This run uses the IHP SG13G2 PDK with a modified .lib file. The gates' delay, capacitance and power values were changed, so the results differ from those of the original IHP SG13G2. The other PDK files (.lef, .gds, wire RC) are unchanged.

### src/rtl/wb_arbiter2_if.sv
// rtl/wb_arbiter2_if.sv - Wishbone pipelined bus bundle used by the two-master arbiter
//
// One instance carries a single Wishbone pipelined link.
// The master modport drives the request side; the slave modport drives the response side.
//   cyc    master -> slave  bus cycle in progress
//   stb    master -> slave  request strobe
//   we     master -> slave  write enable
//   adr    master -> slave  address, AW bits
//   dat_w  master -> slave  write data, DW bits
//   dat_r  slave -> master  read data, DW bits
//   ack    slave -> master  request completed
//   stall  slave -> master  request not accepted this cycle
interface wb_arbiter2_if #(
    parameter int AW = 16,
    parameter int DW = 16
) ();
    logic          cyc;
    logic          stb;
    logic          we;
    logic [AW-1:0] adr;
    logic [DW-1:0] dat_w;
    logic [DW-1:0] dat_r;
    logic          ack;
    logic          stall;

    modport master (
        output cyc, stb, we, adr, dat_w,
        input  dat_r, ack, stall
    );

    modport slave (
        input  cyc, stb, we, adr, dat_w,
        output dat_r, ack, stall
    );
endinterface

### src/rtl/wb_arbiter2.sv
// rtl/wb_arbiter2.sv - two-master, one-slave Wishbone pipelined bus arbiter
//
// Grants a whole bus cycle (cyc) to one master and routes stb/we/adr/dat and
// stall/ack between that master and the single slave. Tracks accepted but not
// yet acknowledged requests and stalls the granted master at MAX_OUT.
//
// Ports:
//   clk     in   bus clock, all state on rising edge
//   rst_n   in   asynchronous active-low reset
//   m0_bus  slave modport   master 0 link (cyc/stb/we/adr/dat_w in; dat_r/ack/stall out)
//   m1_bus  slave modport   master 1 link, same as m0_bus
//   s_bus   master modport  link to the shared slave
//
// Optional feature macro: WB_ARB_ROUND_ROBIN_EN
//   defined   : ties in IDLE go to the master not granted last time
//   undefined : fixed priority, master 0 wins ties
module wb_arbiter2 #(
    parameter int AW      = 16,
    parameter int DW      = 16,
    parameter int MAX_OUT = 4
) (
    input  logic           clk,
    input  logic           rst_n,
    wb_arbiter2_if.slave   m0_bus,
    wb_arbiter2_if.slave   m1_bus,
    wb_arbiter2_if.master  s_bus
);
    localparam int CW = $clog2(MAX_OUT + 1);
    localparam logic [CW-1:0] MAX_CNT = CW'(MAX_OUT);

    typedef enum logic [1:0] {
        IDLE = 2'd0,
        GNT0 = 2'd1,
        GNT1 = 2'd2
    } state_t;

    state_t        state_q, state_d;
    logic [CW-1:0] count_q, count_d;
    logic [CW-1:0] count_upd;
    logic          full;
    logic          accept;
    logic          ack_valid;

`ifdef WB_ARB_ROUND_ROBIN_EN
    // 1 = master 1 was granted last, so master 0 wins the first tie after reset.
    logic          last_q, last_d;
`endif

    assign full = (count_q == MAX_CNT);

    // A request is accepted when it is presented and the slave does not stall it.
    assign accept = s_bus.stb & ~s_bus.stall;

    // An ack with nothing outstanding is a slave protocol error and is not counted.
    assign ack_valid = s_bus.ack & (count_q != '0);

    always_comb begin
        count_upd = count_q;
        case ({accept, ack_valid})
            2'b10:   count_upd = count_q + CW'(1);
            2'b01:   count_upd = count_q - CW'(1);
            default: count_upd = count_q;
        endcase
    end

    always_ff @(posedge clk or negedge rst_n) begin
        if (!rst_n) begin
            state_q <= IDLE;
            count_q <= '0;
`ifdef WB_ARB_ROUND_ROBIN_EN
            last_q  <= 1'b1;
`endif
        end else begin
            state_q <= state_d;
            count_q <= count_d;
`ifdef WB_ARB_ROUND_ROBIN_EN
            last_q  <= last_d;
`endif
        end
    end

    // Next-state: arbitration only in IDLE, so grants are separated by an idle cycle.
    always_comb begin
        state_d = state_q;
        count_d = count_q;
`ifdef WB_ARB_ROUND_ROBIN_EN
        last_d  = last_q;
`endif
        case (state_q)
            IDLE: begin
                count_d = '0;
`ifdef WB_ARB_ROUND_ROBIN_EN
                if (m0_bus.cyc && (!m1_bus.cyc || last_q)) begin
                    state_d = GNT0;
                    last_d  = 1'b0;
                end else if (m1_bus.cyc) begin
                    state_d = GNT1;
                    last_d  = 1'b1;
                end
`else
                if (m0_bus.cyc) begin
                    state_d = GNT0;
                end else if (m1_bus.cyc) begin
                    state_d = GNT1;
                end
`endif
            end
            GNT0: begin
                // Dropping cyc ends (or aborts) the cycle; outstanding work is forgotten.
                if (!m0_bus.cyc) begin
                    state_d = IDLE;
                    count_d = '0;
                end else begin
                    count_d = count_upd;
                end
            end
            GNT1: begin
                if (!m1_bus.cyc) begin
                    state_d = IDLE;
                    count_d = '0;
                end else begin
                    count_d = count_upd;
                end
            end
            default: begin
                state_d = IDLE;
                count_d = '0;
            end
        endcase
    end

    // Bus routing. Everything is combinational from state so an async reset
    // deasserts all slave and master handshakes immediately.
    always_comb begin
        s_bus.cyc    = 1'b0;
        s_bus.stb    = 1'b0;
        s_bus.we     = 1'b0;
        s_bus.adr    = '0;
        s_bus.dat_w  = '0;
        m0_bus.ack   = 1'b0;
        m1_bus.ack   = 1'b0;
        // A master that is not granted is held off whenever it strobes.
        m0_bus.stall = m0_bus.cyc & m0_bus.stb;
        m1_bus.stall = m1_bus.cyc & m1_bus.stb;
        case (state_q)
            GNT0: begin
                s_bus.cyc    = m0_bus.cyc;
                s_bus.stb    = m0_bus.cyc & m0_bus.stb & ~full;
                s_bus.we     = m0_bus.we;
                s_bus.adr    = m0_bus.adr;
                s_bus.dat_w  = m0_bus.dat_w;
                m0_bus.ack   = s_bus.ack;
                m0_bus.stall = s_bus.stall | full;
            end
            GNT1: begin
                s_bus.cyc    = m1_bus.cyc;
                s_bus.stb    = m1_bus.cyc & m1_bus.stb & ~full;
                s_bus.we     = m1_bus.we;
                s_bus.adr    = m1_bus.adr;
                s_bus.dat_w  = m1_bus.dat_w;
                m1_bus.ack   = s_bus.ack;
                m1_bus.stall = s_bus.stall | full;
            end
            default: begin
            end
        endcase
    end

    // Read data is broadcast; each master qualifies it with its own ack.
    assign m0_bus.dat_r = s_bus.dat_r;
    assign m1_bus.dat_r = s_bus.dat_r;

endmodule

### src/flat_wrapper.sv
// flat-port wrapper written by rule: the top's interface ports become plain ports
module wb_arbiter2_flat 
#(
    parameter int AW      = 16,
    parameter int DW      = 16,
    parameter int MAX_OUT = 4
)
  (clk, rst_n, m0_bus_cyc, m0_bus_stb, m0_bus_we, m0_bus_adr, m0_bus_dat_w, m0_bus_dat_r, m0_bus_ack, m0_bus_stall, m1_bus_cyc, m1_bus_stb, m1_bus_we, m1_bus_adr, m1_bus_dat_w, m1_bus_dat_r, m1_bus_ack, m1_bus_stall, s_bus_cyc, s_bus_stb, s_bus_we, s_bus_adr, s_bus_dat_w, s_bus_dat_r, s_bus_ack, s_bus_stall);
  wb_arbiter2_if #(.AW(AW), .DW(DW)) m0_bus_i ();
  wb_arbiter2_if #(.AW(AW), .DW(DW)) m1_bus_i ();
  wb_arbiter2_if #(.AW(AW), .DW(DW)) s_bus_i ();
  input  logic clk;
  input  logic rst_n;
  input wire logic [$bits(m0_bus_i.cyc)-1:0] m0_bus_cyc;
  input wire logic [$bits(m0_bus_i.stb)-1:0] m0_bus_stb;
  input wire logic [$bits(m0_bus_i.we)-1:0] m0_bus_we;
  input wire logic [$bits(m0_bus_i.adr)-1:0] m0_bus_adr;
  input wire logic [$bits(m0_bus_i.dat_w)-1:0] m0_bus_dat_w;
  output wire logic [$bits(m0_bus_i.dat_r)-1:0] m0_bus_dat_r;
  output wire logic [$bits(m0_bus_i.ack)-1:0] m0_bus_ack;
  output wire logic [$bits(m0_bus_i.stall)-1:0] m0_bus_stall;
  input wire logic [$bits(m1_bus_i.cyc)-1:0] m1_bus_cyc;
  input wire logic [$bits(m1_bus_i.stb)-1:0] m1_bus_stb;
  input wire logic [$bits(m1_bus_i.we)-1:0] m1_bus_we;
  input wire logic [$bits(m1_bus_i.adr)-1:0] m1_bus_adr;
  input wire logic [$bits(m1_bus_i.dat_w)-1:0] m1_bus_dat_w;
  output wire logic [$bits(m1_bus_i.dat_r)-1:0] m1_bus_dat_r;
  output wire logic [$bits(m1_bus_i.ack)-1:0] m1_bus_ack;
  output wire logic [$bits(m1_bus_i.stall)-1:0] m1_bus_stall;
  output wire logic [$bits(s_bus_i.cyc)-1:0] s_bus_cyc;
  output wire logic [$bits(s_bus_i.stb)-1:0] s_bus_stb;
  output wire logic [$bits(s_bus_i.we)-1:0] s_bus_we;
  output wire logic [$bits(s_bus_i.adr)-1:0] s_bus_adr;
  output wire logic [$bits(s_bus_i.dat_w)-1:0] s_bus_dat_w;
  input wire logic [$bits(s_bus_i.dat_r)-1:0] s_bus_dat_r;
  input wire logic [$bits(s_bus_i.ack)-1:0] s_bus_ack;
  input wire logic [$bits(s_bus_i.stall)-1:0] s_bus_stall;
  assign m0_bus_i.cyc = m0_bus_cyc;
  assign m0_bus_i.stb = m0_bus_stb;
  assign m0_bus_i.we = m0_bus_we;
  assign m0_bus_i.adr = m0_bus_adr;
  assign m0_bus_i.dat_w = m0_bus_dat_w;
  assign m0_bus_dat_r = m0_bus_i.dat_r;
  assign m0_bus_ack = m0_bus_i.ack;
  assign m0_bus_stall = m0_bus_i.stall;
  assign m1_bus_i.cyc = m1_bus_cyc;
  assign m1_bus_i.stb = m1_bus_stb;
  assign m1_bus_i.we = m1_bus_we;
  assign m1_bus_i.adr = m1_bus_adr;
  assign m1_bus_i.dat_w = m1_bus_dat_w;
  assign m1_bus_dat_r = m1_bus_i.dat_r;
  assign m1_bus_ack = m1_bus_i.ack;
  assign m1_bus_stall = m1_bus_i.stall;
  assign s_bus_cyc = s_bus_i.cyc;
  assign s_bus_stb = s_bus_i.stb;
  assign s_bus_we = s_bus_i.we;
  assign s_bus_adr = s_bus_i.adr;
  assign s_bus_dat_w = s_bus_i.dat_w;
  assign s_bus_i.dat_r = s_bus_dat_r;
  assign s_bus_i.ack = s_bus_ack;
  assign s_bus_i.stall = s_bus_stall;
  wb_arbiter2 #(.AW(AW), .DW(DW), .MAX_OUT(MAX_OUT)) u_core (.clk(clk), .rst_n(rst_n), .m0_bus(m0_bus_i), .m1_bus(m1_bus_i), .s_bus(s_bus_i));
endmodule
### config.mk
export PLATFORM = ihp-sg13g2
export DESIGN_NAME = wb_arbiter2_flat
export DESIGN_NICKNAME = d
export VERILOG_FILES = /design/src/rtl/wb_arbiter2_if.sv /design/src/rtl/wb_arbiter2.sv /design/src/flat_wrapper.sv
export SDC_FILE = /design/constraint.sdc
export NUM_CORES = 1
export LEC_CHECK = 0
export ABC_AREA = 1
export BUFFER_PORTS_ARGS = -buffer_cell sg13g2_buf_4
export CAP_MARGIN = 5
export CORE_MARGIN = 35
export CORE_UTILIZATION = 30
export CTS_BUF_LIST = sg13g2_buf_8
export DETAILED_ROUTE_END_ITERATION = 10
export GPL_ROUTABILITY_DRIVEN = 0
export HOLD_SLACK_MARGIN = 0.1
export LIB_FILES = /design/modified/sg13g2_stdcell_typ_1p20V_25C.lib
export PLACE_DENSITY_LB_ADDON = 0.2
export SYNTH_ARGS = -nofsm -noshare
export SYNTH_HDL_FRONTEND = slang
export SYNTH_SLANG_ARGS = --single-unit
### constraint.sdc
create_clock -name clk -period 0.8 [get_ports clk]
set_clock_uncertainty 0.05 [all_clocks]
set_input_delay 0.12 -clock clk [delete_from_list [all_inputs] [get_ports clk]]
set_output_delay 0.12 -clock clk [all_outputs]
set_load 0.05 [all_outputs]
### ihp-sg13g2_excerpts/config.mk
# Some lines of ihp-sg13g2/config.mk
# A value set with ?= is a default, which the design's own settings replace.
export DONT_USE_CELLS += \
sg13g2_lgcp_1 \
sg13g2_sighold \
sg13g2_slgcp_1 \
sg13g2_dfrbp_2
export IO_PLACER_V ?= Metal2
export IO_PLACER_H ?= Metal3
export CORE_MARGIN ?= 17.5
export PLACE_DENSITY ?= 0.65
export MIN_ROUTING_LAYER    ?= Metal2
export MAX_ROUTING_LAYER    ?= Metal5
### ihp-sg13g2_excerpts/tech.lef
# Some lines of ihp-sg13g2/lef/sg13g2_tech.lef
LAYER Metal1
  TYPE ROUTING ;
  DIRECTION HORIZONTAL ;
  PITCH 0.42 ;
  WIDTH 0.16 ;
END Metal1
LAYER Metal2
  TYPE ROUTING ;
  DIRECTION VERTICAL ;
  PITCH 0.48 ;
  WIDTH 0.20 ;
END Metal2
LAYER Metal3
  TYPE ROUTING ;
  DIRECTION HORIZONTAL ;
  PITCH 0.42 ;
  WIDTH 0.20 ;
END Metal3
LAYER Metal4
  TYPE ROUTING ;
  DIRECTION VERTICAL ;
  PITCH 0.48 ;
  WIDTH 0.20 ;
END Metal4
LAYER Metal5
  TYPE ROUTING ;
  DIRECTION HORIZONTAL ;
  PITCH 0.42 ;
  WIDTH 0.20 ;
END Metal5
# Some lines of ihp-sg13g2/lef/sg13g2_stdcell.lef
SITE CoreSite
  CLASS CORE ;
  SIZE 0.48 BY 3.78 ;
END CoreSite
### ihp-sg13g2_excerpts/setRC.tcl
# Some lines of ihp-sg13g2/setRC.tcl
# kohm/um and pF/um, for estimates until the routed wires are extracted.
set_layer_rc -layer Metal2 -resistance 2.53519E-03 -capacitance 1.69121E-04
set_layer_rc -layer Metal3 -resistance 1.54329E-03 -capacitance 1.82832E-04
set_layer_rc -layer Metal4 -resistance 6.31424E-04 -capacitance 1.66454E-04
set_layer_rc -layer Metal5 -resistance 6.84051E-04 -capacitance 8.57431E-05
set_wire_rc -signal -resistance 2.07259E-03 -capacitance 1.73072E-04
set_wire_rc -clock -resistance 2.48603E-03 -capacitance 1.44812E-04
### ihp-sg13g2_excerpts/modified/cells.lib
/* modified .lib: these are not the original PDK's values */
/* Excerpt of the modified library that the flow read. Cells: for some kinds of gate, the type with
   the most total area after synthesis of the first run. Some cells of the worst setup path after
   layout of the first run are included. Some of that path's arcs have their delay table, with only
   the index points near the path's slews and loads. Of an arc's conditions, only those that set its
   delay on the path are kept. Further tables are examples, with their first few index points only.
   Everything else is left out. */
/* /design/modified/sg13g2_stdcell_typ_1p20V_25C.lib (modified) */
library (sg13g2_stdcell_typ_1p20V_25C) {
  delay_model : table_lookup;
  capacitive_load_unit (1,pf);
  leakage_power_unit : "1pW";
  time_unit : "1ns";
  voltage_unit : "1V";
  input_threshold_pct_fall : 50;
  input_threshold_pct_rise : 50;
  nom_voltage : 1.2;
  output_threshold_pct_fall : 50;
  output_threshold_pct_rise : 50;
  slew_lower_threshold_pct_fall : 20;
  slew_lower_threshold_pct_rise : 20;
  slew_upper_threshold_pct_fall : 80;
  slew_upper_threshold_pct_rise : 80;
  power_lut_template (POWER_7x7ds1) {
    variable_1 : input_transition_time;
    variable_2 : total_output_net_capacitance;
  }
  lu_table_template (TIMING_DELAY_7x7ds1) {
    variable_1 : input_net_transition;
    variable_2 : total_output_net_capacitance;
  }
  cell (sg13g2_a21oi_1) {
    area : 9.072;
    cell_leakage_power : 193.466;
    pin (Y) {
      direction : "output";
      function : "!((A1*A2)+B1)";
      max_capacitance : 0.3;
      timing () {
        related_pin : "A1";
        timing_sense : negative_unate;
        timing_type : combinational;
        cell_rise (TIMING_DELAY_7x7ds1) {
          index_1 ("0.0186, 0.0966");
          index_2 ("0.001, 0.0234");
          values ( \
            "0.0516012, 0.196573", \
            "0.0799126, 0.232278" \
          );
        }
      }
    }
    pin (A1) {
      direction : "input";
      capacitance : 0.00283308;
    }
    pin (A2) {
      direction : "input";
      capacitance : 0.00286652;
    }
    pin (B1) {
      direction : "input";
      capacitance : 0.00270559;
    }
  }
  cell (sg13g2_and2_1) {
    area : 9.072;
    cell_leakage_power : 210.543;
    pin (X) {
      direction : "output";
      function : "(A*B)";
      max_capacitance : 0.3;
      timing () {
        related_pin : "A";
        timing_sense : positive_unate;
        timing_type : combinational;
        cell_rise (TIMING_DELAY_7x7ds1) {
          index_1 ("0.0186, 0.0966");
          index_2 ("0.001, 0.0234");
          values ( \
            "0.0483972, 0.0986099", \
            "0.0718957, 0.122819" \
          );
        }
      }
    }
    pin (A) {
      direction : "input";
      capacitance : 0.00312735;
    }
    pin (B) {
      direction : "input";
      capacitance : 0.00311943;
    }
  }
  cell (sg13g2_buf_1) {
    area : 7.2576;
    cell_leakage_power : 323.229;
    pin (X) {
      direction : "output";
      function : "A";
      max_capacitance : 0.3;
      internal_power () {
        related_pin : "A";
        rise_power (POWER_7x7ds1) {
          index_1 ("0.0186, 0.0966, 0.174");
          index_2 ("0.001, 0.0234, 0.039");
          values ( \
            "0.00571442, 0.00612442, 0.00611389", \
            "0.00544305, 0.00577911, 0.00585591", \
            "0.00548104, 0.00572757, 0.00573619" \
          );
        }
      }
    }
    pin (A) {
      direction : "input";
      capacitance : 0.00285187;
    }
  }
  cell (sg13g2_buf_8) {
    area : 23.5872;
    pin (X) {
      direction : "output";
      function : "A";
      max_capacitance : 2.4;
      timing () {
        related_pin : "A";
        timing_sense : positive_unate;
        timing_type : combinational;
        cell_rise (TIMING_DELAY_7x7ds1) {
          index_1 ("0.0186, 0.0966");
          index_2 ("0.001, 0.1872");
          values ( \
            "0.0346396, 0.0798008", \
            "0.0580807, 0.103971" \
          );
        }
      }
    }
    pin (A) {
      direction : "input";
      capacitance : 0.0107929;
    }
  }
  cell (sg13g2_dfrbpq_1) {
    area : 48.9888;
    cell_leakage_power : 1240.55;
    pin (Q) {
      direction : "output";
      function : "IQ";
      max_capacitance : 0.3;
      timing () {
        related_pin : "CLK";
        timing_sense : non_unate;
        timing_type : rising_edge;
        cell_rise (TIMING_DELAY_7x7ds1) {
          index_1 ("0.0186, 0.0966");
          index_2 ("0.001, 0.0234, 0.039");
          values ( \
            "0.0984766, 0.13958, 0.166869", \
            "0.122146, 0.163612, 0.190974" \
          );
        }
      }
    }
    pin (CLK) {
      direction : "input";
      capacitance : 0.00227114;
    }
    pin (D) {
      direction : "input";
      capacitance : 0.00116409;
    }
    pin (RESET_B) {
      direction : "input";
      capacitance : 0.00417106;
    }
    ff (IQ,IQN) {
      clear : "RESET_B'";
      clocked_on : "CLK";
      next_state : "D";
    }
  }
  cell (sg13g2_inv_1) {
    area : 5.4432;
    cell_leakage_power : 125.376;
    pin (Y) {
      direction : "output";
      function : "!(A)";
      max_capacitance : 0.3;
    }
    pin (A) {
      direction : "input";
      capacitance : 0.00298215;
    }
  }
  cell (sg13g2_inv_2) {
    area : 7.2576;
    pin (Y) {
      direction : "output";
      function : "!(A)";
      max_capacitance : 0.6;
      timing () {
        related_pin : "A";
        timing_sense : negative_unate;
        timing_type : combinational;
        cell_fall (TIMING_DELAY_7x7ds1) {
          index_1 ("0.0186, 0.0966");
          index_2 ("0.001, 0.0468, 0.078");
          values ( \
            "0.012112, 0.0501668, 0.0743092", \
            "0.0239527, 0.0820743, 0.108528" \
          );
        }
      }
    }
    pin (A) {
      direction : "input";
      capacitance : 0.00590188;
    }
  }
  cell (sg13g2_nand2_1) {
    area : 7.2576;
    cell_leakage_power : 138.93;
    pin (Y) {
      direction : "output";
      function : "!(A*B)";
      max_capacitance : 0.3;
      internal_power () {
        related_pin : "B";
        rise_power (POWER_7x7ds1) {
          index_1 ("0.0186, 0.0966");
          index_2 ("0.001, 0.0234, 0.039");
          values ( \
            "0.00197569, 0.00212513, 0.00210013", \
            "0.00182118, 0.00198725, 0.00199251" \
          );
        }
      }
    }
    pin (A) {
      direction : "input";
      capacitance : 0.00242418;
    }
    pin (B) {
      direction : "input";
      capacitance : 0.00250162;
    }
  }
  cell (sg13g2_nand2_2) {
    area : 10.8864;
    pin (Y) {
      direction : "output";
      function : "!(A*B)";
      max_capacitance : 0.6;
      timing () {
        related_pin : "A";
        timing_sense : negative_unate;
        timing_type : combinational;
        cell_fall (TIMING_DELAY_7x7ds1) {
          index_1 ("0.0186, 0.0966");
          index_2 ("0.001, 0.0468");
          values ( \
            "0.0305349, 0.141336", \
            "0.0535306, 0.186874" \
          );
        }
      }
    }
    pin (A) {
      direction : "input";
      capacitance : 0.00469696;
    }
    pin (B) {
      direction : "input";
      capacitance : 0.00479903;
    }
  }
  cell (sg13g2_nor2_1) {
    area : 7.2576;
    cell_leakage_power : 174.139;
    pin (Y) {
      direction : "output";
      function : "!(A+B)";
      max_capacitance : 0.3;
    }
    pin (A) {
      direction : "input";
      capacitance : 0.00364882;
    }
    pin (B) {
      direction : "input";
      capacitance : 0.00350287;
    }
  }
  cell (sg13g2_nor2_2) {
    area : 10.8864;
    pin (Y) {
      direction : "output";
      function : "!(A+B)";
      max_capacitance : 0.3;
      timing () {
        related_pin : "B";
        timing_sense : negative_unate;
        timing_type : combinational;
        cell_rise (TIMING_DELAY_7x7ds1) {
          index_1 ("0.0186, 0.0966");
          index_2 ("0.001, 0.0234, 0.039");
          values ( \
            "0.0295079, 0.0943513, 0.137726", \
            "0.0490057, 0.12658, 0.170929" \
          );
        }
      }
    }
    pin (A) {
      direction : "input";
      capacitance : 0.00696398;
    }
    pin (B) {
      direction : "input";
      capacitance : 0.00672518;
    }
  }
  cell (sg13g2_o21ai_1) {
    area : 9.072;
    cell_leakage_power : 177.296;
    pin (Y) {
      direction : "output";
      function : "!((A1+A2)*B1)";
      max_capacitance : 0.3;
      timing () {
        related_pin : "B1";
        timing_sense : negative_unate;
        timing_type : combinational;
        when : "(!A1 * A2)";
        cell_rise (TIMING_DELAY_7x7ds1) {
          index_1 ("0.0186, 0.0966");
          index_2 ("0.001, 0.0234");
          values ( \
            "0.0241144, 0.095554", \
            "0.0459926, 0.135476" \
          );
        }
      }
      internal_power () {
        related_pin : "B1";
        rise_power (POWER_7x7ds1) {
          index_1 ("0.0186, 0.0966");
          index_2 ("0.001, 0.0234, 0.039");
          values ( \
            "0.00107021, 0.00139475, 0.00138993", \
            "0.000973288, 0.00124559, 0.00127022" \
          );
        }
      }
    }
    pin (A1) {
      direction : "input";
      capacitance : 0.00340527;
    }
    pin (A2) {
      direction : "input";
      capacitance : 0.00337401;
    }
    pin (B1) {
      direction : "input";
      capacitance : 0.00324173;
    }
  }
  cell (sg13g2_or3_1) {
    area : 12.7008;
    cell_leakage_power : 179.227;
    pin (X) {
      direction : "output";
      function : "(A+B+C)";
      max_capacitance : 0.3;
      timing () {
        related_pin : "A";
        timing_sense : positive_unate;
        timing_type : combinational;
        cell_rise (TIMING_DELAY_7x7ds1) {
          index_1 ("0.0186, 0.0966, 0.174");
          index_2 ("0.001, 0.0234");
          values ( \
            "0.0426072, 0.08725", \
            "0.0695917, 0.114495", \
            "0.0879377, 0.133562" \
          );
        }
      }
    }
    pin (A) {
      direction : "input";
      capacitance : 0.00285365;
    }
    pin (B) {
      direction : "input";
      capacitance : 0.00278039;
    }
    pin (C) {
      direction : "input";
      capacitance : 0.00264339;
    }
  }
  cell (sg13g2_xnor2_1) {
    area : 14.5152;
    cell_leakage_power : 368.11;
    pin (Y) {
      direction : "output";
      function : "!(A^B)";
      max_capacitance : 0.3;
      timing () {
        related_pin : "A";
        timing_sense : non_unate;
        timing_type : combinational;
        cell_rise (TIMING_DELAY_7x7ds1) {
          index_1 ("0.0186, 0.0966");
          index_2 ("0.001, 0.0234");
          values ( \
            "0.0478686, 0.164045", \
            "0.0721053, 0.192353" \
          );
        }
      }
    }
    pin (A) {
      direction : "input";
      capacitance : 0.00500339;
    }
    pin (B) {
      direction : "input";
      capacitance : 0.0045286;
    }
  }
}
The following results are with the modified .lib, not the original.
### The excerpt's cells in the synthesized netlist of the first run

Cells by type
* o21ai_1: count 36, area of all instances 326.6 um^2
* nand2_1: count 41, area of all instances 297.6 um^2
* buf_1: count 39, area of all instances 283.0 um^2
* dfrbpq_1: count 5, area of all instances 244.9 um^2
* inv_1: count 42, area of all instances 228.6 um^2
* nor2_1: count 12, area of all instances 87.1 um^2
* nand2_2: count 4, area of all instances 43.5 um^2
* a21oi_1: count 3, area of all instances 27.2 um^2
* or3_1: count 2, area of all instances 25.4 um^2
* xnor2_1: count 1, area of all instances 14.5 um^2
* nor2_2: count 1, area of all instances 10.9 um^2
* and2_1: count 1, area of all instances 9.1 um^2
* inv_2: count 1, area of all instances 7.3 um^2
* other types (6): count 7, area of all instances 70.7 um^2
* all cells: count 195, area of all instances 1676.5 um^2

### Worst setup path after layout of the first run, arc by arc

Extracted parasitics: loads include the wires, and delays are computed at the effective capacitance, not at the whole load.

* kind: register to output
* clock arrival at the launching flip-flop: 0.0742 ns

Arc by arc
* dfrbpq_1: arc CLK -> Q, transitions rise -> rise, input wire delay 0.0000 ns, slew at the input 0.0119 ns, fanout 1, load 0.0062 pF, cell delay 0.1060 ns, arrival at the output 0.1802 ns
* inv_2: arc A -> Y, transitions rise -> fall, input wire delay 0.0000 ns, slew at the input 0.0226 ns, fanout 3, load 0.0185 pF, cell delay 0.0276 ns, arrival at the output 0.2078 ns
* nor2_2: arc B -> Y, transitions fall -> rise, input wire delay 0.0002 ns, slew at the input 0.0237 ns, fanout 2, load 0.0087 pF, cell delay 0.0534 ns, arrival at the output 0.2614 ns
* buf_2: arc A -> X, transitions rise -> rise, input wire delay 0.0001 ns, slew at the input 0.0499 ns, fanout 1, load 0.0140 pF, cell delay 0.0565 ns, arrival at the output 0.3179 ns
* buf_8: arc A -> X, transitions rise -> rise, input wire delay 0.0002 ns, slew at the input 0.0248 ns, fanout 7, load 0.0801 pF, cell delay 0.0551 ns, arrival at the output 0.3731 ns
* buf_8: arc A -> X, transitions rise -> rise, input wire delay 0.0010 ns, slew at the input 0.0320 ns, fanout 2, load 0.0196 pF, cell delay 0.0432 ns, arrival at the output 0.4174 ns
* buf_8: arc A -> X, transitions rise -> rise, input wire delay 0.0002 ns, slew at the input 0.0146 ns, fanout 4, load 0.0271 pF, cell delay 0.0397 ns, arrival at the output 0.4572 ns
* nand2_2: arc A -> Y, transitions rise -> fall, input wire delay 0.0002 ns, slew at the input 0.0162 ns, fanout 1, load 0.0076 pF, cell delay 0.0456 ns, arrival at the output 0.5031 ns
* o21ai_1: arc B1 -> Y, transitions fall -> rise, input wire delay 0.0001 ns, slew at the input 0.0367 ns, fanout 1, load 0.0085 pF, cell delay 0.0545 ns, arrival at the output 0.5576 ns
* buf_4: arc A -> X, transitions rise -> rise, input wire delay 0.0001 ns, slew at the input 0.1055 ns, fanout 1, load 0.0620 pF, cell delay 0.1016 ns, arrival at the output 0.6593 ns

* data arrival time: 0.6621 ns
* required time: 0.6300 ns
* path slack: -0.0321 ns

The following results are with the modified .lib, not the original.
==> results.sh, run 1 <==
export IMPL_ys_seq_elements=5
export IMPL_worst_ep_required_time_ns=0.63
export IMPL_path_cells="inv_2 > nor2_2 > buf_2 > buf_8 > buf_8 > buf_8 > nand2_2 > o21ai_1 > buf_4"
export IMPL_relSlewSlack_pct=94.6
export IMPL_cp_max_fo=7
export IMPL_max_freq_mhz=1200
export IMPL_register_area_um2=247
export IMPL_netlist_area_um2=1680
export IMPL_setup_viol=19
export IMPL_holdWs_ns=0.112
export IMPL_final_util_pct=72.7
export IMPL_wl_um=9000
export IMPL_numCtsBuffers=3
export IMPL_wl_metal4_um=70
export IMPL_slowest_stage="dfrbpq_1"
export IMPL_nets=394
export IMPL_p_leak_nw=313
export IMPL_grt_util_all_layers_pct=5.43
export IMPL_core_um2=5340
export IMPL_cts_clk_slew_worst_paths_ns=0.01
export IMPL_setup_slack_ns=-0.0321
export IMPL_ys_top_cells_by_count="42 x inv_1, 41 x nand2_1, 39 x buf_1"
export IMPL_nFillCells=266
export IMPL_htree_levels=1
export IMPL_taps=0
export IMPL_clk_latency_ns=0.07
export IMPL_viasPerCell=4.58
export IMPL_io_pins=161
export IMPL_drv_slew=0
export IMPL_syn_to_final_growth_pct=132
export IMPL_cts_tree="done"
export IMPL_rsz0062_at_grt="yes"
export IMPL_reg2regPathDepth=11
export IMPL_tightest_slew_ns=0.136
export IMPL_first_pass_iters=4
export IMPL_first_iter_violations=46
export IMPL_grt_first_pass_wirelength_um=11900
export IMPL_crit_top_cell="buf_8"
export IMPL_netlist_top_cells_area="o21ai_1 19%, nand2_1 18%, buf_1 17%"
export IMPL_period_needed_ns=0.832
export IMPL_failed_checks="setup timing"
export IMPL_drive_gt1_share_pct=60.4
export IMPL_place_port_buffers=112
export IMPL_first_global_vias=1411
export IMPL_r2r_slack_ns=-0.01
export IMPL_critical_path_endpoint_type="output pin"
export IMPL_dp_hpwl_um=7870
export IMPL_wl_metal3_um=4170
export IMPL_multiInputGateArea_um2=1050
export IMPL_yosysWarnings=1
export IMPL_power_total_mw=1.63
export IMPL_grt_max_degree=9
export IMPL_overflow=0
export IMPL_min_period_over_period_pct=104
export IMPL_p_per_area_nw_per_um2=419
export IMPL_start_kind="flip-flop"
export IMPL_cts_sinks=5
export IMPL_antenna_found_initial=0
export IMPL_ir_worst_vdd_uv=2300
export IMPL_dieArea_um2=21000
export IMPL_maxCapViolCount=0
export IMPL_crit_arrival_ns=0.66
export IMPL_start_util_pct=31.4
export IMPL_cts_root_buf="buf_8"
export IMPL_die_w_um=145
export IMPL_path_class="reg2out"
export IMPL_ys_types=19
export IMPL_num_vias=1389
export IMPL_wirelength_metal2_um=4760
export IMPL_syn_inst=195
export IMPL_run_status="finished with violations"
export IMPL_yosys_most_used_dff="dfrbpq_1"
export IMPL_yosys_area_top_type="o21ai_1"
export IMPL_rows=19
export IMPL_syn_nets=285
export IMPL_clockBufferDepth=2
export IMPL_yosysMostFrequentCell="inv_1"
export IMPL_diodes=0
export IMPL_yosysTopAreaCellShare_pct=19.5
export IMPL_post_route_drc_count=0
export IMPL_routedWlPerCell_um=29.7
export IMPL_seq_area_frac_synth_pct=14.6
export IMPL_ant_nets=0
export IMPL_synth_area_per_cell_um2=8.60
export IMPL_hold_path_class="in2async"
export IMPL_hold_violations=0
export IMPL_slowest_delay_ns=0.11
export IMPL_die_height_um=145
export IMPL_drv_fanout=0
## worst max-delay path, delay by kind of cell (launching register included)
kind                   cells  cell delay (ns)
buffers and inverters      6             0.33
AOI/OAI and AO/OA          1             0.05
and+or+nand+nor            2             0.10
DFF                        1             0.11
## through the flow
stage	TNS, ns	area [um2]	instances	setup slack, ns
CTS	-0.0286	3330	294	-0.0126
global placement	-0.0265	3180	287	-0.0120
global route	-1.26	3880	303	-0.0728
detailed placement	-0.110	3180	287	-0.0394
floorplan	-1.13	1720	195	-0.0431
finish	-0.200	3880	303	-0.0321
## final timing paths
path,from,endpoint
setup / recovery,u_core.state_q[1]$_DFFE_PN0P_,s_bus_dat_w[1]
hold / removal,rst_n,u_core.state_q[0]$_DFFE_PN0P_
setup reg to reg,u_core.state_q[1]$_DFFE_PN0P_,u_core.count_q[0]$_DFF_PN0_
hold reg to reg,u_core.state_q[0]$_DFFE_PN0P_,u_core.state_q[1]$_DFFE_PN0P_
max in group asynchronous,rst_n,u_core.count_q[2]$_DFF_PN0_
min in group clk,u_core.state_q[0]$_DFFE_PN0P_,u_core.state_q[1]$_DFFE_PN0P_
## state kept, by name (all words and copies together), names as in the netlist
register,count
u_core.count_q,3
u_core.state_q,2
## routing by layer
metal / global-route usage (%) / share of wire, % / vias to the layer above
Metal5: 0 / 0 / -
Metal1: - / - / 773
Metal3: 9.20 / 46 / 12
Metal4: 0 / 0.78 / 0
Metal2: 12.9 / 53 / 604
## final cells by class
cell class | instances | share of cell area (%)
Multi-Input combinational cell | 108 | 26.9
Timing Repair Buffer | 143 | 58.4
Sequential cell | 5 | 6.35
Inverter | 43 | 6.40
Clock buffer | 3 | 1.82
Clock inverter | 1 | 0.140
## cell families after synthesis
family	share of synthesized area, %
flip-flops	14.6
AND/OR/NAND/NOR	31.8
buffers and inverters	31.0
XOR/XNOR	0.866
AO/OA/AOI/OAI	21.8
## report_power, final
group          total (mW)  switching [mW]  internal (mW)
Sequential          0.212         0.00479          0.207
Clock               0.372          0.0930          0.279
Combinational        1.04           0.527          0.517
## what timing repair did
action	CTS	global route
cloned	0	0
setup endpoints to repair	30	40
pin swaps	7	11
setup buffers	3	9
hold buffers	0	0
gates resized for setup	14	68
## cell usage in the layout (no fill, tap or decap), types with 2 or more instances in the layout
cell,count
nor2_1,6
buf_16,6
nand2b_1,2
a21oi_1,2
dfrbpq_1,4
buf_8,14
inv_2,2
buf_1,9
nor2_2,7
inv_1,40
buf_4,112
or3_1,2
nand2_1,12
o21ai_1,36
buf_2,5
inv_4,2
nand2_2,33
Power figures use the tool's default switching activity.
==> inputs of run 2 (changes only) <==
Settings changed: RECOVER_POWER set to 50.
The following results are with the modified .lib, not the original.
==> run 2 against run 1 <==
The run still ends with setup timing unresolved. Routed wire length is essentially flat. Sequential power about the same. Register-to-register slack barely moved. Clock power hardly changed. Critical path type unchanged.
==> results.sh, run 2 (synthesized netlist as in run 1, its figures left out) <==
export IMPL_taps=0
export IMPL_top_regs="u_core.count_q (3), u_core.state_q (2)"
export IMPL_wl_um=9000
export IMPL_dieArea_um2=21000
export IMPL_pwr_share_clk_pct=22.9
export IMPL_largest_register_ffs=3
export IMPL_die_height_um=145
export IMPL_max_freq_mhz=1200
export IMPL_maxCapViolCount=0
export IMPL_p_switching_mw=0.625
export IMPL_relSlewSlack_pct=94.6
export IMPL_period_needed_ns=0.832
export IMPL_p_leak_nw=313
export IMPL_crit_top_cell="buf_8"
export IMPL_path_class="reg2out"
export IMPL_failed_checks="setup timing"
export IMPL_num_vias=1389
export IMPL_hold_violations=0
export IMPL_critical_path_endpoint_type="output pin"
export IMPL_p_per_area_nw_per_um2=419
export IMPL_crit_arrival_ns=0.66
export IMPL_rsz0062_at_grt="yes"
export IMPL_cts_root_buf="buf_8"
export IMPL_cts_tree="done"
export IMPL_combPwrFrac_pct=64.1
export IMPL_power_frac_seq_pct=13.0
export IMPL_rows=19
export IMPL_overflow=0
export IMPL_mostFrequentLayoutCell="buf_4"
export IMPL_start_kind="flip-flop"
export IMPL_fin_cells=303
export IMPL_diodes=0
export IMPL_setup_viol=19
export IMPL_drv_slew=0
export IMPL_ir_worst_vdd_uv=2300
export IMPL_cts_clk_slew_worst_paths_ns=0.01
export IMPL_die_w_um=145
export IMPL_drv_fanout=0
export IMPL_first_iter_violations=46
export IMPL_post_route_drc_count=0
export IMPL_min_period_over_period_pct=104
export IMPL_placed_area_um2=3180
export IMPL_start_util_pct=31.4
export IMPL_hold_path_class="reg2reg"
export IMPL_first_pass_iters=4
export IMPL_clk_latency_ns=0.07
export IMPL_core_um2=5340
export IMPL_ant_nets=0
export IMPL_nets=394
export IMPL_viasPerCell=4.58
export IMPL_slowest_delay_ns=0.11
export IMPL_cts_hold_buf=0
export IMPL_cp_max_fo=7
export IMPL_grt_util_all_layers_pct=5.43
export IMPL_htree_levels=1
export IMPL_slowest_stage="dfrbpq_1"
export IMPL_drive_gt1_share_pct=60.1
export IMPL_run_status="finished with violations"
export IMPL_routedWlPerCell_um=29.7
export IMPL_cts_sinks=5
export IMPL_io_pins=161
export IMPL_path_cells="inv_2 > nor2_2 > buf_2 > buf_8 > buf_8 > buf_8 > nand2_2 > o21ai_1 > buf_4"
export IMPL_first_global_vias=1411
export IMPL_numCtsBuffers=3
export IMPL_p_sw_share_pct=38.4
export IMPL_tightest_slew_ns=0.136
export IMPL_setup_slack_ns=-0.0321
export IMPL_dp_hpwl_um=7870
export IMPL_final_cell_mix="111 x buf_4, 40 x inv_1, 36 x o21ai_1"
export IMPL_dp_cells=287
export IMPL_largest_register="u_core.count_q"
export IMPL_worst_ep_required_time_ns=0.63
export IMPL_path_buf_inv=6
export IMPL_syn_to_final_growth_pct=131
export IMPL_place_port_buffers=112
export IMPL_internal_power_mw=1.00
export IMPL_fin_tns_setup_ns=-0.200
export IMPL_antenna_found_initial=0
export IMPL_power_total_mw=1.63
export IMPL_clockBufferDepth=2
export IMPL_fin_area_um2=3880
export IMPL_grt_max_degree=9
export IMPL_grt_first_pass_wirelength_um=11900
export IMPL_path_delay_family="buffers and inverters"
run 2: changes by cell type in the layout (fill, tap and decap cells not counted):
cell and delta:
buf_4 -1, buf_1 +1
run 2: final timing paths:
check | cells after the start | startpoint | slack (ns) | end
min in group asynchronous | 1 | rst_n | 0.14 | u_core.state_q[0]$_DFFE_PN0P_
max reg2reg | 11 | u_core.state_q[1]$_DFFE_PN0P_ | -0.01 | u_core.count_q[0]$_DFF_PN0_
max | 9 | u_core.state_q[1]$_DFFE_PN0P_ | -0.03 | s_bus_dat_w[1]
max in group asynchronous | 1 | rst_n | 0.55 | u_core.count_q[2]$_DFF_PN0_
min | 1 | u_core.state_q[0]$_DFFE_PN0P_ | 0.13 | u_core.state_q[1]$_DFFE_PN0P_
min reg2reg | 1 | u_core.state_q[0]$_DFFE_PN0P_ | 0.13 | u_core.state_q[1]$_DFFE_PN0P_
run 2: cell type report:
cell class	instances	area (um2)
timing repair buffer	143	2260
fill	267	1470
sequential	5	247
inverter	43	249
clock inverter	1	5.44
multi-input combinational	108	1050
clock buffer	3	70.8
run 2: what timing repair did:
action,CTS,global route
resized for setup,14,68
pin swaps,7,11
setup buffers,3,9
setup endpoints to repair,30,40
run 2: metal layers:
metal	global-route usage, %	vias to the layer above	routed length, um
Metal2	12.9	604	4760
Metal1	-	773	-
Metal3	9.20	12	4170
Metal5	0	-	0
Metal4	0	0	70
run 2: stage by stage:
stage	setup slack, ns	util (%)	hold slack, ns
global route	-0.0728	72.6	0.136
detailed placement	-0.0394	59.5	0.147
global placement	-0.0120	59.5	0.145
CTS	-0.0126	62.3	0.107
finish	-0.0321	72.6	0.127
floorplan	-0.0431	-	0.129
run 2: power by group through the flow:
stage	logic [mW]	registers, mW	clock network (mW)
after floorplan	0.570	0.210	0
after global placement	0.845	0.212	0
after detailed placement	0.850	0.212	0
after CTS	0.871	0.212	0.379
after global routing	1.10	0.212	0.392
final	1.04	0.212	0.372
==> inputs of run 3 (changes only) <==
Settings changed: REMOVE_ABC_BUFFERS set to 1.
The following results are with the modified .lib, not the original.
==> run 3 against run 2 <==
The run still ends with setup timing unresolved. Global-route usage rose by 0.22 points. Combinational power about the same. Utilization up 0.37 points. Worst hold slack improved by 0.0012 ns. Sequential power about the same. Critical path depth up 2. Critical path type is now reg2reg. Largest cell class unchanged. Largest power group unchanged.
==> results.sh, run 3 (synthesized netlist as in run 1, its figures left out) <==
export IMPL_min_period_over_period_pct=107
export IMPL_cp_endpoint="u_core.count_q[0]$_DFF_PN0_"
export IMPL_rows=19
export IMPL_ant_nets=0
export IMPL_holdWs_ns=0.129
export IMPL_grt_max_degree=9
export IMPL_reg2regPathDepth=11
export IMPL_first_global_vias=1487
export IMPL_cp_max_fo=3
export IMPL_taps=0
export IMPL_max_freq_mhz=1160
export IMPL_register_area_um2=250
export IMPL_relSlewSlack_pct=94.6
export IMPL_nFillCells=271
export IMPL_num_vias=1472
export IMPL_die_w_um=145
export IMPL_dp_hpwl_um=8290
export IMPL_run_status="finished with violations"
export IMPL_path_class="reg2reg"
export IMPL_wl_um=9660
export IMPL_p_per_area_nw_per_um2=416
export IMPL_drive_gt1_share_pct=59.9
export IMPL_largest_register="u_core.count_q"
export IMPL_rr_endpoint="u_core.count_q[0]$_DFF_PN0_"
export IMPL_tightest_slew_ns=0.136
export IMPL_diodes=0
export IMPL_startpoint="u_core.state_q[1]$_DFFE_PN0P_"
export IMPL_nets=398
export IMPL_cts_sinks=5
export IMPL_largest_register_ffs=3
export IMPL_routedWlPerCell_um=31.5
export IMPL_final_cell_mix="109 x buf_4, 43 x inv_1, 38 x nand2_2"
export IMPL_hold_path_class="reg2reg"
export IMPL_ir_worst_vdd_uv=4410
export IMPL_period_needed_ns=0.860
export IMPL_antenna_found_initial=0
export IMPL_r2r_slack_ns=-0.06
export IMPL_crit_arrival_ns=0.81
export IMPL_overflow=0
export IMPL_placed_area_um2=3160
export IMPL_drv_fanout=0
export IMPL_p_leak_nw=312
export IMPL_setup_viol=37
export IMPL_grt_first_pass_wirelength_um=12500
export IMPL_cts_root_buf="buf_8"
export IMPL_dieArea_um2=21000
export IMPL_drv_slew=0
export IMPL_multiInputGateArea_um2=1070
export IMPL_htree_levels=1
export IMPL_failed_checks="setup timing"
export IMPL_r2r_start="u_core.state_q[1]$_DFFE_PN0P_"
export IMPL_cts_clk_slew_worst_paths_ns=0.01
export IMPL_numCtsBuffers=3
export IMPL_rsz0062_at_grt="yes"
export IMPL_fin_area_um2=3900
export IMPL_critical_path_endpoint_type="flip-flop"
export IMPL_first_iter_violations=75
export IMPL_core_um2=5340
export IMPL_top_regs="u_core.count_q (3), u_core.state_q (2)"
export IMPL_first_pass_iters=4
export IMPL_place_port_buffers=112
export IMPL_setup_slack_ns=-0.0596
export IMPL_start_util_pct=31.4
export IMPL_grt_util_all_layers_pct=5.65
export IMPL_post_route_drc_count=0
export IMPL_start_kind="flip-flop"
export IMPL_viasPerCell=4.79
export IMPL_die_height_um=145
export IMPL_maxCapViolCount=0
export IMPL_clk_latency_ns=0.07
export IMPL_hold_violations=0
export IMPL_clockBufferDepth=2
export IMPL_mostFrequentLayoutCell="buf_4"
export IMPL_cts_tree="done"
export IMPL_io_pins=161
export IMPL_syn_to_final_growth_pct=132
export IMPL_worst_ep_required_time_ns=0.75
[run 3: cell types whose count changed in the layout (fill, tap and decap cells not counted), moves of 2 or more]
cell,delta
inv_4,-2
buf_4,-2
buf_1,+7
dfrbpq_2,+2
nand2_1,-5
dfrbpq_1,-2
nand2_2,+5
inv_1,+3
buf_8,-3
[run 3: per-stage QoR]
step	setup TNS, ns	setup slack, ns	utilization [%]	instances	power (mW)
6_report	-0.516	-0.0596	72.9	307	1.62
5_1_grt	-2.10	-0.130	72.9	307	1.70
4_1_cts	-0.0674	-0.0198	63.4	299	1.48
3_5_place_dp	-0.435	-0.0515	59.1	287	1.06
3_3_place_gp	-0.322	-0.0258	59.1	287	1.05
2_1_floorplan	-28.41	-0.723	-	156	0.589
[run 3: critical path, stage by stage (launching register included)]
cell and delay, ns:
dfrbpq_1 0.10, inv_2 0.03, nor2_2 0.03, buf_2 0.06, nand2_2 0.03, nand2_2 0.07, or3_1 0.12, buf_1 0.04
nor2_1 0.07, nor2_2 0.05, xnor2_1 0.08, nor2_1 0.05
[run 3: layout make-up]
class,count,area share [%]
clock inverters,1,0.140
clock buffers,3,1.82
inverters,43,6.05
repair buffers,147,58.1
multi-input cells,108,27.4
flip-flops and latches,5,6.42
[run 3: worst min-delay path by stage]
| stage | start | end | slack [ns] | cells after the start |
|---|---|---|---|---|
| after floorplan | u_core.state_q[0]$_DFFE_PN0P_ | u_core.state_q[1]$_DFFE_PN0P_ | 0.12 | 1 |
| after CTS | rst_n | u_core.state_q[0]$_DFFE_PN0P_ | 0.12 | 1 |
| final | u_core.state_q[0]$_DFFE_PN0P_ | u_core.state_q[1]$_DFFE_PN0P_ | 0.13 | 1 |
| after global routing | u_core.state_q[0]$_DFFE_PN0P_ | u_core.state_q[1]$_DFFE_PN0P_ | 0.13 | 1 |
| after detailed placement | u_core.state_q[0]$_DFFE_PN0P_ | u_core.state_q[1]$_DFFE_PN0P_ | 0.14 | 1 |
| after global placement | u_core.state_q[0]$_DFFE_PN0P_ | u_core.state_q[1]$_DFFE_PN0P_ | 0.14 | 1 |
[run 3: timing repair]
action                     in CTS  in global routing
setup endpoints to repair      40                 39
setup buffers                   8                 10
hold buffers                    0                  0
resized for setup              25                 68
pin swaps                       9                 20
[run 3: where the power goes]
group / switching, mW / internal (mW) / total, mW
combinational: 0.533 / 0.505 / 1.04
sequential: 0.00481 / 0.207 / 0.212
clock: 0.0929 / 0.279 / 0.372
[run 3: layer usage]
metal   routed length (um)  global-route usage [%]  vias up  part of all wire [%]
Metal1                   -                       -      779                     -
Metal5                   6                       0        -                 0.062
Metal2                4230                    10.4      663                    44
Metal4                 107                       0        2                   1.1
Metal3                5320                    12.0       28                    55
